==> src/rtl/div_seq_pkg.sv <==
// rtl/div_seq_pkg.sv - shared encodings and helpers for the divide sequencer
package div_seq_pkg;

    localparam int DIV_WIDTH = 32;
    localparam int DIV_CNT_W = 6;
    localparam logic [DIV_CNT_W-1:0] DIV_ITERS = 6'd32;

    typedef enum logic [1:0] {
        DIV_FREE   = 2'b00,
        DIV_BYZERO = 2'b01,
        DIV_ON     = 2'b10,
        DIV_END    = 2'b11
    } div_state_e;

    localparam logic DIV_RESULT_READY     = 1'b1;
    localparam logic DIV_RESULT_NOT_READY = 1'b0;
    localparam logic DIV_START            = 1'b1;
    localparam logic DIV_STOP             = 1'b0;

    // ALU opcodes EX decodes into signed_div_i
    localparam logic [7:0] EXE_DIV_OP  = 8'b00011010;
    localparam logic [7:0] EXE_DIVU_OP = 8'b00011011;

    function automatic logic div_is_signed(input logic [7:0] aluop);
        return aluop == EXE_DIV_OP;
    endfunction

    function automatic logic [DIV_WIDTH-1:0] neg_if(input logic cond,
                                                    input logic [DIV_WIDTH-1:0] val);
        return cond ? (~val + DIV_WIDTH'(1)) : val;
    endfunction

endpackage

==> src/rtl/div_step.sv <==
// rtl/div_step.sv - one restoring-division trial subtract on the partial remainder window
module div_step
    import div_seq_pkg::*;
(
    input  logic [DIV_WIDTH:0]   rem_i,
    input  logic [DIV_WIDTH-1:0] divisor_i,
    output logic [DIV_WIDTH:0]   diff_o
);

    // bit 32 of the difference is the borrow: set means the trial failed
    always_comb begin
        diff_o = rem_i - {1'b0, divisor_i};
    end

endmodule

==> src/rtl/div_seq.sv <==
// rtl/div_seq.sv - 32-iteration radix-2 restoring DIV/DIVU sequencer returning {remainder, quotient}
module div_seq
    import div_seq_pkg::*;
(
    input  logic                   clk,
    input  logic                   rst,
    input  logic                   start_i,
    input  logic                   annul_i,
    input  logic                   signed_div_i,
    input  logic [DIV_WIDTH-1:0]   opdata1_i,
    input  logic [DIV_WIDTH-1:0]   opdata2_i,
    output logic [2*DIV_WIDTH-1:0] result_o,
    output logic                   ready_o,
    output logic                   stallreq_o
);

    div_state_e                 state_q;
    logic [DIV_CNT_W-1:0]       cnt_q;
    logic [2*DIV_WIDTH:0]       work_q;
    logic [DIV_WIDTH-1:0]       divisor_q;
    logic                       sign1_q;
    logic                       sign2_q;
    logic [2*DIV_WIDTH-1:0]     result_q;
    logic                       ready_q;

    logic                       op1_neg;
    logic                       op2_neg;
    logic [DIV_WIDTH-1:0]       op1_abs;
    logic [DIV_WIDTH-1:0]       op2_abs;
    logic [DIV_WIDTH:0]         diff_d;
    logic [2*DIV_WIDTH:0]       work_d;
    logic [DIV_WIDTH-1:0]       quot_fix;
    logic [DIV_WIDTH-1:0]       rem_fix;

    div_step u_step (
        .rem_i     (work_q[2*DIV_WIDTH:DIV_WIDTH]),
        .divisor_i (divisor_q),
        .diff_o    (diff_d)
    );

    // work_q holds {remainder window, dividend/quotient bits}; bit 0 receives each quotient bit
    always_comb begin
        op1_neg  = signed_div_i & opdata1_i[DIV_WIDTH-1];
        op2_neg  = signed_div_i & opdata2_i[DIV_WIDTH-1];
        op1_abs  = neg_if(op1_neg, opdata1_i);
        op2_abs  = neg_if(op2_neg, opdata2_i);
        if (diff_d[DIV_WIDTH]) begin
            work_d = {work_q[2*DIV_WIDTH-1:0], 1'b0};
        end else begin
            work_d = {diff_d[DIV_WIDTH-1:0], work_q[DIV_WIDTH-1:0], 1'b1};
        end
        quot_fix = neg_if(sign1_q ^ sign2_q, work_q[DIV_WIDTH-1:0]);
        rem_fix  = neg_if(sign1_q, work_q[2*DIV_WIDTH:DIV_WIDTH+1]);
    end

    always_ff @(posedge clk or negedge rst) begin
        if (!rst) begin
            state_q   <= DIV_FREE;
            cnt_q     <= '0;
            work_q    <= '0;
            divisor_q <= '0;
            sign1_q   <= 1'b0;
            sign2_q   <= 1'b0;
            result_q  <= '0;
            ready_q   <= DIV_RESULT_NOT_READY;
        end else begin
            case (state_q)
                DIV_FREE: begin
                    if (start_i == DIV_START && !annul_i) begin
                        cnt_q     <= '0;
                        sign1_q   <= op1_neg;
                        sign2_q   <= op2_neg;
                        divisor_q <= op2_abs;
                        work_q    <= {{DIV_WIDTH{1'b0}}, op1_abs, 1'b0};
                        state_q   <= (opdata2_i == '0) ? DIV_BYZERO : DIV_ON;
                    end
                end
                DIV_BYZERO: begin
                    result_q <= '0;
                    if (annul_i) begin
                        state_q <= DIV_FREE;
                        ready_q <= DIV_RESULT_NOT_READY;
                    end else begin
                        state_q <= DIV_END;
                        ready_q <= DIV_RESULT_READY;
                    end
                end
                DIV_ON: begin
                    if (annul_i) begin
                        state_q  <= DIV_FREE;
                        cnt_q    <= '0;
                        work_q   <= '0;
                        result_q <= '0;
                        ready_q  <= DIV_RESULT_NOT_READY;
                    end else if (cnt_q != DIV_ITERS) begin
                        work_q <= work_d;
                        cnt_q  <= cnt_q + 6'd1;
                    end else begin
                        result_q <= {rem_fix, quot_fix};
                        ready_q  <= DIV_RESULT_READY;
                        state_q  <= DIV_END;
                        cnt_q    <= '0;
                    end
                end
                DIV_END: begin
                    // annul is ignored here: EX already owns the result
                    if (start_i == DIV_STOP) begin
                        state_q  <= DIV_FREE;
                        ready_q  <= DIV_RESULT_NOT_READY;
                        result_q <= '0;
                    end
                end
                default: begin
                    state_q <= DIV_FREE;
                end
            endcase
        end
    end

    assign result_o   = result_q;
    assign ready_o    = ready_q;
    assign stallreq_o = start_i & ~ready_q;

endmodule

==> config.mk <==
export PLATFORM = asap7
export DESIGN_NAME = div_seq
export DESIGN_NICKNAME = d
export VERILOG_FILES = /design/src/rtl/div_seq_pkg.sv /design/src/rtl/div_step.sv /design/src/rtl/div_seq.sv
export SDC_FILE = /design/constraint.sdc
export NUM_CORES = 1
export LEC_CHECK = 0
export BUFFER_PORTS_ARGS = -buffer_cell BUFx2_ASAP7_75t_R
export CAP_MARGIN = 20
export CORE_MARGIN = 1.2
export CORE_UTILIZATION = 55
export CORNER = BC
export DETAILED_ROUTE_END_ITERATION = 10
export PLACE_DENSITY_LB_ADDON = 0.15
export SETUP_SLACK_MARGIN = 50.0
export SYNTH_ARGS = -nofsm -noshare
export SYNTH_HDL_FRONTEND = slang
export SYNTH_SLANG_ARGS = --single-unit
==> constraint.sdc <==
# times in ps, capacitances in fF
create_clock -name clk -period 880 [get_ports clk]
set_input_delay 176 -clock clk [delete_from_list [all_inputs] [get_ports clk]]
set_output_delay 176 -clock clk [all_outputs]
set_load 2 [all_outputs]
Word level (Yosys, flattened, before mapping)
Cells that the tools add are included.
{"block": "totals", "word_cells": 71, "inputBits": 69, "output_inout_bits": 66, "reg_bits": 172}
{"block": "classes", "n_eq_ne": 8, "n_bitwise": 9, "mux": 29, "add_sub_neg": 6, "reduce_logical": 11}
{"op": "two-way mux 65 bit", "count": 4}
{"op": "two-way mux 64 bit", "count": 3}
{"op": "one-hot mux 64 bit (3 select lines)", "count": 1}
{"op": "one-hot mux 65 bit (2 select lines)", "count": 1}
{"op": "adder 32 x 1 -> 32 bit (second input constant)", "count": 4}
{"op": "two-way mux 32 bit", "count": 4}
{"op": "inverter 32 bit", "count": 4}
{"op": "subtractor 33 x 32 -> 33 bit", "count": 1}
{"op": "zero test 32 bit", "count": 1}
{"op": "two-way mux 6 bit", "count": 3}
{"op": "two-way mux 2 bit", "count": 6}
{"op": "one-hot mux 6 bit (2 select lines)", "count": 1}
{"op": "AND reduction 3 bit", "count": 3}
{"op": "one-hot mux 2 bit (4 select lines)", "count": 1}
{"op": "adder 6 x 1 -> 6 bit (second input constant)", "count": 1}
{"op": "inequality test 3 bit (second input constant)", "count": 2}
{"op": "inequality test 6 bit (second input constant)", "count": 1}
{"op": "equality test 2 bit (second input constant)", "count": 2}
{"op": "two-way mux 1 bit", "count": 4}
{"op": "inequality test 2 bit (second input constant)", "count": 2}
{"op": "AND reduction 2 bit", "count": 2}
{"op": "AND 1 bit", "count": 3}
{"op": "one-hot mux 1 bit (3 select lines)", "count": 1}
{"op": "nonzero test 3 bit", "count": 1}
{"op": "7 further kinds", "count": 7}

Logic depth before layout (Yosys ltp)
Gate-level depths: netlist (run 1).
{"block": "logic_depth", "ltp_word": 6, "ltp_mapped": 14}

Modules after synthesis
Synthesis (run 1) repeated with hierarchy kept, for this count alone.
{"block": "hier_totals", "hier_cells": 1532, "area_unflattened_um2": 201.991}
{"mod": "div_seq", "instances": 1, "cells_per_inst": 1200, "area_each_um2": 165.031}
{"mod": "div_step", "instances": 1, "cells_per_inst": 332, "area_each_um2": 36.960}

Worst setup path before layout (run 1)
Ideal clock, no wire load.
{"block": "synth_timing", "kind": "input to register", "start": "input port opdata2_i[3]", "end": "register state_q[0]", "path_buffers": 0, "setup_slack_ps": 371.2, "path_stages": 11, "arrival_ps": 494.3, "setup_time_ps": 14.6, "path_cell_list": "OR4x1 OR4x1 OR4x1 OR4x1 OR3x1 OR4x1 OR4x1 OR2x2 OR3x1 OA211x2 INVx2"}
{"block": "synth_between", "elab_chain_cells": 4}
{"element": "start, declared", "line_no": "div_seq.sv:11", "text": "input logic [DIV_WIDTH-1:0] opdata2_i,"}
{"element": "zero test 32 bit", "line_no": "div_seq.sv:75", "text": "state_q <= (opdata2_i == '0) ? DIV_BYZERO : DIV_ON;"}
{"element": "two-way mux 2 bit", "line_no": "div_seq.sv:75"}
{"element": "two-way mux 2 bit", "line_no": "div_seq.sv:69", "text": "if (start_i == DIV_START && !annul_i) begin"}
{"element": "one-hot mux 2 bit (4 select lines)", "line_no": "div_seq.sv:67", "text": "case (state_q)"}
{"element": "end signal, assigned", "line_no": "div_seq.sv:75"}
{"element": "end, declared", "line_no": "div_seq.sv:17", "text": "div_state_e state_q;"}
No other way between the ends. The select of a mux whose other input is x is not followed.
A chain may end at the register's enable or synchronous reset.

Worst setup path in the final report (run 1)
{"block": "layout_timing", "start": "input port opdata2_i[1]", "end": "register state_q[0]"}
The elaborated chain is that of the path after synthesis.

==> results of run 1 <==
## metrics by stage
| stage | hold WS [ps] | cell area (um^2) | setup slack, ps |
|---|---|---|---|
| 6_report | 38.4 | 212 | 394 |
| 5_1_grt | 38.7 | 212 | 390 |
| 4_1_cts | 38.5 | 211 | 398 |
| 3_5_place_dp | 38.4 | 205 | 336 |
| 3_3_place_gp | 38.2 | 204 | 339 |
| 2_1_floorplan | 37.3 | 196 | 371 |
## metal layers
metal / track usage, % / share of wire [%] / vias up
M7: 0 / 0 / -
M6: 0 / 0 / 0
M5: 2.24 / 2.5 / 0
M4: 2.83 / 10 / 105
M3: 20.4 / 46 / 765
M2: 27.4 / 41 / 7366
M1: - / - / 4960
## critical path: cells and delay by family
kind	cells	cell delay, ps
AOI/OAI and AO/OA	1	25
buffers and inverters	2	21
and+or+nand+nor	9	306
## how the worst max path moves through the flow
stage / slack (ps) / depth (start not counted) / to
after floorplan: 371 / 11 / state_q[0]
after global placement: 339 / 12 / state_q[0]
after detailed placement: 336 / 12 / state_q[0]
after CTS: 398 / 12 / state_q[0]
after global routing: 390 / 12 / state_q[0]
final: 394 / 12 / state_q[0]
## final cells by class
cell class / count / share of cell area [%]
Timing Repair Buffer: 143 / 5.22
Sequential cell: 172 / 30.8
Tap cell: 134 / 1.85
Inverter: 133 / 2.76
Clock buffer: 19 / 1.76
Clock inverter: 13 / 1.39
Tie cell: 172 / 3.56
Multi-Input combinational cell: 957 / 52.7
## cells by family after synthesis
| family | share of synthesized area [%] |
|---|---|
| compound gates | 24.8 |
| xor+xnor | 15.9 |
| fa+ha+maj | 1.43 |
| buf+inv | 6.13 |
| flops | 34.7 |
| other cells | 0.0233 |
| simple gates | 17.0 |
## synth_stat cells, types with 33 or more instances
cell,count,area [um^2]
DFFASRHQNx1_ASAP7_75t_R,172,65.2
XNOR2x2_ASAP7_75t_R,155,24.9
INVx1_ASAP7_75t_R,132,5.77
AO21x1_ASAP7_75t_R,113,9.89
AND2x2_ASAP7_75t_R,102,8.92
BUFx2_ASAP7_75t_R,77,5.61
OAI22x1_ASAP7_75t_R,74,10.8
OA21x2_ASAP7_75t_R,68,6.94
NAND2x1_ASAP7_75t_R,62,5.42
AND3x1_ASAP7_75t_R,37,3.24
OR3x1_ASAP7_75t_R,33,2.89
## registers in the layout, summed over array words and instances, names as in the netlist
register,flops
cnt_q,6
divisor_q,32
ready_o,1
result_o,64
sign1_q,1
sign2_q,1
state_q,2
work_q,65
## report_power, final
part,switching (uW),internal (uW)
clock,134,131
combinational,148,190
sequential,49.6,230
==> flow_summary.json, run 1 <==
{
  "timing.critical_path.mode_cell": "OR4x1_ASAP7_75t_R",
  "post_synth_num_cell_types": 37,
  "yosysSeqAreaShare_pct": 34.7,
  "setup_viol_count_final": 0,
  "die_area_um2": 437,
  "hold_violations": 0,
  "antenna_cells_inserted": 0,
  "maximum_achievable_frequency_mhz": 2060,
  "power_per_cell_area_nw_per_um2": 4170,
  "layout_common_cells": "DFFASRHQNx1_ASAP7_75t_R (172), TIEHIx1_ASAP7_75t_R (172), XNOR2x2_ASAP7_75t_R (155), BUFx2_ASAP7_75t_R (133), INVx1_ASAP7_75t_R (132)",
  "htree_num_levels": 4,
  "reg_to_reg_end": "work_q[39]",
  "slew_viol_final": 0,
  "irDropWorstVdd_mv": 1.69,
  "cp_max_fo": 6,
  "clk_root_buffer_cell": "BUFx4_ASAP7_75t_R",
  "max_stage_delay_ps": 40,
  "cts_sinks": 172,
  "fin_crit_ps": 486,
  "final.setup_skew_ps": 5.88,
  "gp_congestion": 0.584,
  "m3WireLength_um": 1800,
  "top_ports": 135,
  "n_fill_cell": 1857,
  "share_of_async_settable_or_async_resettable_flops_after_synthesis_pct": 100,
  "final_core_density_pct": 63.5,
  "dieHeight_um": 20.9,
  "synth_top_flop_cell": "DFFASRHQNx1_ASAP7_75t_R",
  "numCtsBuffers": 17,
  "crit_path_start_kind": "input pin",
  "r2r-start": "work_q[33]",
  "tightestPinTransition_ps": 186,
  "route.layer.m2.wl_um": 1590,
  "place_inst": 1710,
  "avgViaCountPerCell": 7.57,
  "unrepaired_setup_endpoints_after_global_routing": "false",
  "clk-insertion-delay-late_ps": 65,
  "hold_path_class": "flop to flop",
  "setup_cp_type": "input pin to flop",
  "fin_cells": 1743,
  "cp_slowest_cell": "OR4x1_ASAP7_75t_R",
  "holdPathEnd": "result_o[38]",
  "placement.io_buffers": 134,
  "clk_transition_reported_paths_ps": 16,
  "global_route.usage.total_pct": 10.8,
  "postCtsSetupBuffers": 0,
  "worstPathRequired_ps": 926,
  "totalPowerFinal_uw": 882,
  "total_routed_wirelength_um": 3880,
  "synth_seq_cells": 172,
  "rr_worst_depth": 11,
  "gate_count_of_the_mapped_netlist": 1341,
  "run_status": "finished, final reports clean",
  "grt_start_max_net_pins": 71,
  "fin_crit_sh_pct": 55.3,
  "wl_m4_um": 395,
  "areaGrowthSynthToFinish_pct": 12.5,
  "final_antenna_net_count": 0,
  "postCtsHoldBufs": 0,
  "multi_input_area_um2": 111,
  "drt_pass1_iterations": 4,
  "row_count": 67,
  "dpl.hpwl_um": 2870,
  "cts_max_path_buffers": 2,
  "cts_tree": "built",
  "detailroute.via_count": 13200,
  "core_um2": 333,
  "fp.dieW_um": 20.9,
  "final.setup.tns_ps": 0,
  "worst-endpoint-arrival_ps": 532,
  "r2r_slack_ps": 422,
  "syn_avg_cell_area_um2": 0.140,
  "slew_headroom_pct": 41.9,
  "hold_path_depth": 1,
  "seqCellArea_um2": 65.2,
  "grt_first_pass_wirelength_um": 6140,
  "grt.overflow.total": 0,
  "worst_hold_startpoint": "result_o[38]",
  "starting_density_of_the_core_pct": 56.5,
  "via_count_of_the_first_global_routing_pass": 11900,
  "endpoint_kind": "flop",
  "cp_cell_sequence": "BUFx2 -> OR4x1 -> OR4x1 -> OR4x1 -> OR4x1 -> OR3x1 -> OR4x1 -> OR4x1 -> OR2x2 -> OR3x1 -> OA211x2 -> INVx2",
  "routed_wire_length_per_instance_um": 2.22,
  "ys_warnings": 1,
  "nets": 1666,
  "max_cap_violations": 0,
  "mappedNetlistArea_um2": 188,
  "power_leakage_uw": 0.122,
  "post_route_cells_drive_above_1_share_pct": 39.0,
  "post-route-drc-count": 0,
  "detail_route.iter0.violations": 353,
  "cts_repair_resize_count": 0,
  "timing.critical_path.from": "opdata2_i[1]"
}
No activity file was read; power rests on OpenSTA's default activity.
==> run 2: changes to the inputs <==
--- a/config.mk
+++ b/config.mk
@@ -5,6 +5,7 @@
 export SDC_FILE = /design/constraint.sdc
 export NUM_CORES = 1
 export LEC_CHECK = 0
+export ABC_AREA = 1
 export BUFFER_PORTS_ARGS = -buffer_cell BUFx2_ASAP7_75t_R
 export CAP_MARGIN = 20
 export CORE_MARGIN = 1.2
==> constraint.sdc (replaced) <==
# times in ps, capacitances in fF
create_clock -name clk -period 390 [get_ports clk]
set_input_delay 78 -clock clk [delete_from_list [all_inputs] [get_ports clk]]
set_output_delay 78 -clock clk [all_outputs]
set_load 2 [all_outputs]
==> run 2 against run 1 <==
Compared with the run above: flip-flop and latch count did not move; critical path depth fell by 4; sequential share of layout area fell by 4.0 points; die area rose by 16%; critical path type is now flop to flop; register-to-register slack got worse by 360 ps; worst hold slack got worse by 9.9 ps; total power rose to 4.8 times the previous value; sequential power rose to 3.8 times the previous value; largest cell class unchanged; synthesized cell count rose by 35%; combinational power rose to 7.5 times the previous value; design area rose by 15%; clock-buffer cell count rose by 3.
==> flow_summary.json, run 2 <==
{
  "cts_max_path_buffers": 2,
  "mappedNetlistArea_um2": 221,
  "final_antenna_net_count": 0,
  "setup_cp_type": "flop to flop",
  "gate_count_of_the_mapped_netlist": 1808,
  "dpl.hpwl_um": 4100,
  "synthMostInstantiatedCell": "INVx1_ASAP7_75t_R",
  "post_route_cells_drive_above_1_share_pct": 23.5,
  "mostFrequentLayoutCell": "INVx1_ASAP7_75t_R",
  "dpl_worst_slack_ps": 64.2,
  "synth_top_cell_by_area": "DFFASRHQNx1_ASAP7_75t_R",
  "crit_path_start_kind": "flop",
  "route.layer.m2.wl_um": 2050,
  "detailroute.via_count": 16600,
  "endpoint_kind": "flop",
  "placement.io_buffers": 134,
  "slew_viol_final": 0,
  "clk_transition_reported_paths_ps": 15,
  "power_leakage_uw": 0.138,
  "timing.final.ws_setup_ps": 62.3,
  "final.setup_skew_ps": 5.53,
  "slew_headroom_pct": 43.9,
  "die_area_um2": 505,
  "total_routed_wirelength_um": 5140,
  "core_um2": 394,
  "worstPathRequired_ps": 440,
  "antenna_cells_inserted": 0,
  "hold_path_class": "input pin to flop",
  "post-route-drc-count": 0,
  "yosysTopAreaCellShare_pct": 29.5,
  "hold_violations": 0,
  "via_count_of_the_first_global_routing_pass": 14900,
  "grt_start_max_net_pins": 67,
  "syn_avg_cell_area_um2": 0.122,
  "postCtsSetupBuffers": 0,
  "starting_density_of_the_core_pct": 56.2,
  "htree_num_levels": 4,
  "placed_cell_area_um2": 238,
  "drt_pass1_iterations": 4,
  "maximum_achievable_frequency_mhz": 3050,
  "clk-insertion-delay-late_ps": 67,
  "synth_seq_cells": 172,
  "tightestPinTransition_ps": 180,
  "run_status": "finished, final reports clean",
  "netlist_top_cells_area": "DFFASRHQNx1_ASAP7_75t_R (29%), OAI21x1_ASAP7_75t_R (11%), NAND2x1_ASAP7_75t_R (7.8%)",
  "routed_wire_length_per_instance_um": 2.31,
  "fin_crit_ps": 328,
  "fp.dieW_um": 22.5,
  "avgViaCountPerCell": 7.46,
  "postCtsHoldBufs": 0,
  "cp_slowest_cell": "DFFASRHQNx1_ASAP7_75t_R",
  "cts_tree": "built",
  "synth.top_cells.by_count": "INVx1_ASAP7_75t_R (259), OAI21x1_ASAP7_75t_R (208), NAND2x1_ASAP7_75t_R (198)",
  "areaGrowthSynthToFinish_pct": 10.0,
  "share_of_async_settable_or_async_resettable_flops_after_synthesis_pct": 100,
  "power_per_cell_area_nw_per_um2": 17300,
  "cts_sinks": 172,
  "ys_warnings": 1,
  "yosysSeqAreaShare_pct": 29.5,
  "wl_m4_um": 527,
  "dieHeight_um": 22.5,
  "largest_register_ff_count": 65,
  "clk_root_buffer_cell": "BUFx4_ASAP7_75t_R",
  "worst-endpoint-arrival_ps": 378,
  "final.setup.tns_ps": 0,
  "finalInstanceArea_um2": 244,
  "cts_repair_resize_count": 0,
  "global_route.usage.total_pct": 12.3,
  "max_cap_violations": 0,
  "detail_route.iter0.violations": 287,
  "gp_congestion": 0.595,
  "top_ports": 135,
  "fin_crit_sh_pct": 84.0,
  "totalPowerFinal_uw": 4220,
  "cp_max_fo": 29,
  "unrepaired_setup_endpoints_after_global_routing": "false",
  "largest_register": "work_q",
  "m3WireLength_um": 2440,
  "numCtsBuffers": 17,
  "nets": 2138,
  "post_synth_num_cell_types": 38,
  "synth_top_flop_cell": "DFFASRHQNx1_ASAP7_75t_R",
  "grt.overflow.total": 0,
  "setup_viol_count_final": 0,
  "grt_first_pass_wirelength_um": 7950,
  "cp_cell_sequence": "NAND2x1 -> OR5x1 -> AND2x2 -> NOR2x1 -> AND2x2 -> BUFx6f -> OAI21x1 -> OAI21x1",
  "irDropWorstVdd_mv": 5.61,
  "layout_common_cells": "INVx1_ASAP7_75t_R (259), OAI21x1_ASAP7_75t_R (208), NAND2x1_ASAP7_75t_R (198), DFFASRHQNx1_ASAP7_75t_R (172), TIEHIx1_ASAP7_75t_R (172)",
  "row_count": 73,
  "max_stage_delay_ps": 52
}
==> run 2: cell count changes in the layout (fill, tap and decap cells not counted), sizes merged, moves of 62 or more <==
cell and change:
NAND2 +144, AOI21 +62, NOR2 +135, OAI21 +188
XNOR2 -124, INV +137
==> run 2: critical path: cells and delay by family (launching register included) <==
| family | cells | cell delay, ps |
|---|---|---|
| buffers and inverters | 1 | 29 |
| AOI/OAI and AO/OA | 2 | 29 |
| and+or+nand+nor | 5 | 166 |
| DFF | 1 | 52 |
==> run 2: worst paths after layout <==
path,cells past startpoint,endpoint,start,slack [ps]
max in group asynchronous,2,work_q[21],rst,248
worst max register to register,8,result_o[56],cnt_q[0],62
min in group asynchronous,1,result_o[10],rst,30
worst min register to register,1,result_o[39],result_o[39],41
worst min-delay path,3,work_q[29],opdata1_i[28],28
worst max-delay path,8,result_o[56],cnt_q[0],62
==> run 2: kinds of logic (layout without fill, tap and decap cells) <==
group / count (synthesis) / count (layout) / synth area share (%)
flops: 172 / 172 / 29.5
simple gates: 615 / 615 / 26.1
buf+inv: 353 / 455 / 8.49
xor+xnor: 109 / 109 / 7.90
fa+ha+maj: 1 / 1 / 0.0922
compound gates: 557 / 557 / 27.9
other cells: 1 / 172 / 0.0198
==> run 2: area by class of cell <==
cell class,count,area [um^2]
Clock buffer,22,4.36
Clock inverter,10,0.919
Fill cell,2224,150
Inverter,266,11.7
Multi-Input combinational cell,1282,137
Sequential cell,172,65.2
Tap cell,146,4.26
Tie cell,172,7.52
Timing Repair Buffer,157,12.1
==> run 2: per-stage QoR <==
stage,util (%),std cells,hold slack [ps]
floorplan,-,1979,37.9
global placement,60.4,2192,39.5
detailed placement,60.4,2192,40.2
CTS,61.8,2224,25.9
global route,61.8,2227,26.2
finish,61.8,2227,28.5
==> run 2: routing by layer <==
layer  vias to the layer above  share of wire [%]  GRT usage (%)
M1                        6240                  -              -
M2                        9264                 40           31.5
M3                        1001                 47           23.7
M4                          98                 10           2.34
M5                           0                2.5           2.70
M6                           0                  0              0
M7                           -                  0              0
==> run 2: where the power goes <==
| part | switching, uW | total, uW | internal [uW] |
|---|---|---|---|
| combinational | 1500 | 2540 | 1050 |
| clock | 277 | 605 | 328 |
| sequential | 275 | 1070 | 796 |
| total | 2050 | 4220 | 2170 |
==> run 3: changes to the inputs <==
--- a/config.mk
+++ b/config.mk
@@ -5,7 +5,7 @@
 export SDC_FILE = /design/constraint.sdc
 export NUM_CORES = 1
 export LEC_CHECK = 0
-export ABC_AREA = 1
+export ABC_AREA = 0
 export BUFFER_PORTS_ARGS = -buffer_cell BUFx2_ASAP7_75t_R
 export CAP_MARGIN = 20
 export CORE_MARGIN = 1.2
==> constraint.sdc (replaced) <==
# times in ps, capacitances in fF
create_clock -name clk -period 342 [get_ports clk]
set_input_delay 68.4 -clock clk [delete_from_list [all_inputs] [get_ports clk]]
set_output_delay 68.4 -clock clk [all_outputs]
set_load 2 [all_outputs]
==> run 3 against run 2 <==
Compared with the run above: clock-buffer cell count shrank 2; flip-flop and latch count is the same; via count shrank 17%; critical endpoint is now work_q[39]; die area shrank 13%; clock power grew 9.9%; fmax shrank 3.2%; combinational power shrank 61%; sequential power shrank 34%.
==> flow_summary.json, run 3 (same netlist as run 1, synthesis figures left out) <==
{
  "finalInstanceArea_um2": 224,
  "numCtsBuffers": 17,
  "layout_common_cells": "DFFASRHQNx1_ASAP7_75t_R (172), TIEHIx1_ASAP7_75t_R (172), XNOR2x2_ASAP7_75t_R (155), INVx1_ASAP7_75t_R (130), BUFx2_ASAP7_75t_R (128)",
  "top_ports": 135,
  "route.layer.m2.wl_um": 1580,
  "cp_max_fo": 6,
  "irDropWorstVdd_mv": 4.37,
  "dpl.hpwl_um": 3120,
  "r2r-start": "work_q[32]",
  "power_leakage_uw": 0.139,
  "fin_crit_ps": 339,
  "cts_max_path_buffers": 2,
  "routed_wire_length_per_instance_um": 2.16,
  "placed_cell_area_um2": 213,
  "core_um2": 333,
  "clk-insertion-delay-late_ps": 66,
  "reg_to_reg_end": "work_q[39]",
  "crit_path_start_kind": "flop",
  "largest_register_ff_count": 65,
  "final.setup_skew_ps": 5.30,
  "dpl_worst_slack_ps": -58.7,
  "final_core_density_pct": 67.4,
  "setup_cp_type": "flop to flop",
  "post-route-drc-count": 0,
  "row_count": 67,
  "avgViaCountPerCell": 7.43,
  "r2r_slack_ps": 3,
  "cts_tree": "built",
  "max_cap_violations": 0,
  "global_route.usage.total_pct": 11.3,
  "detail_route.iter0.violations": 366,
  "crit_end": "work_q[39]",
  "grt_first_pass_wirelength_um": 6350,
  "run_status": "finished, final reports clean",
  "rr_worst_depth": 13,
  "setup_viol_count_final": 0,
  "fin_crit_sh_pct": 99.0,
  "m3WireLength_um": 1870,
  "fp.dieW_um": 20.9,
  "place_inst": 1790,
  "dieHeight_um": 20.9,
  "wl_m4_um": 454,
  "clk_root_buffer_cell": "BUFx4_ASAP7_75t_R",
  "htree_num_levels": 4,
  "via_count_of_the_first_global_routing_pass": 12400,
  "die_area_um2": 437,
  "placement.io_buffers": 134,
  "slew_headroom_pct": 62.4,
  "tightestPinTransition_ps": 120,
  "drt_pass1_iterations": 4,
  "slew_viol_final": 0,
  "gp_congestion": 0.589,
  "starting_density_of_the_core_pct": 56.5,
  "hold_violations": 0,
  "nets": 1781,
  "endpoint_kind": "flop",
  "timing.critical_path.from": "work_q[32]",
  "areaGrowthSynthToFinish_pct": 19.3,
  "worst-endpoint-arrival_ps": 388,
  "fin_cells": 1858,
  "largest_register": "work_q",
  "cts_sinks": 172,
  "detailroute.via_count": 13800,
  "power_per_cell_area_nw_per_um2": 10500,
  "unrepaired_setup_endpoints_after_global_routing": "true",
  "clk_transition_reported_paths_ps": 15,
  "total_routed_wirelength_um": 4020,
  "antenna_cells_inserted": 0,
  "hold_path_class": "input pin to asynchronous set/reset pin",
  "final_antenna_net_count": 0,
  "worstPathRequired_ps": 392,
  "post_route_cells_drive_above_1_share_pct": 44.1,
  "postCtsHoldBufs": 0,
  "maximum_achievable_frequency_mhz": 2950,
  "timing.final.ws_setup_ps": 3.34,
  "grt_start_max_net_pins": 52,
  "grt.overflow.total": 0
}
[run 3: layout make-up]
class | count | area, um^2
Multi-Input combinational cell | 957 | 114
Fill cell | 1831 | 109
Sequential cell | 172 | 65.2
Timing Repair Buffer | 258 | 22.4
Tie cell | 172 | 7.52
Inverter | 133 | 5.86
Tap cell | 134 | 3.91
Clock buffer | 20 | 3.85
Clock inverter | 12 | 2.06
[run 3: layer usage]
metal | global-route usage [%] | share of wire, % | vias up
M2 | 28.5 | 39 | 7707
M3 | 21.3 | 47 | 817
M5 | 2.67 | 2.8 | 0
M1 | - | - | 5189
M6 | 0 | 0 | 0
M7 | 0 | 0 | -
M4 | 2.91 | 11 | 100
[run 3: worst min-delay path by stage]
stage	startpoint	to	slack, ps
2_1_floorplan	result_o[20]	result_o[20]	37
3_3_place_gp	result_o[36]	result_o[36]	38
3_5_place_dp	result_o[26]	result_o[26]	38
4_1_cts	rst	result_o[10]	11
5_1_grt	rst	work_q[11]	10
6_report	rst	work_q[11]	13
[run 3: repair_timing]
action	CTS	global route
cloned	1	0
pin swaps	54	31
setup buffers	24	11
endpoints found under the setup margin	65	67
resized for setup	33	16
[run 3: metrics by stage]
step	TNS (ps)	total power, uW	hold WS [ps]
floorplan	-328	1510	37.3
global placement	-650	1630	38.2
detailed placement	-707	1640	38.4
CTS	0	2330	10.8
global route	-69.6	2420	10.4
finish	0	2350	12.9
[run 3: critical path, cell delays in order (launching register included)]
cell and delay, ps:
DFFASRHQNx1_ASAP7_75t_R 54, AND2x4_ASAP7_75t_R 18, FAx1_ASAP7_75t_R 18, MAJx2_ASAP7_75t_R 25, OA211x2_ASAP7_75t_R 25, AOI21x1_ASAP7_75t_R 15
OA31x2_ASAP7_75t_R 25, OAI21x1_ASAP7_75t_R 11, AO221x1_ASAP7_75t_R 24, XNOR2x2_ASAP7_75t_R 28, BUFx6f_ASAP7_75t_R 18, AND3x1_ASAP7_75t_R 20
XNOR2x2_ASAP7_75t_R 21, AO22x1_ASAP7_75t_R 15
[run 3: power breakdown]
group	total (uW)	internal, uW	switching [uW]
logic	983	560	423
registers	702	592	111
clock network	665	340	326
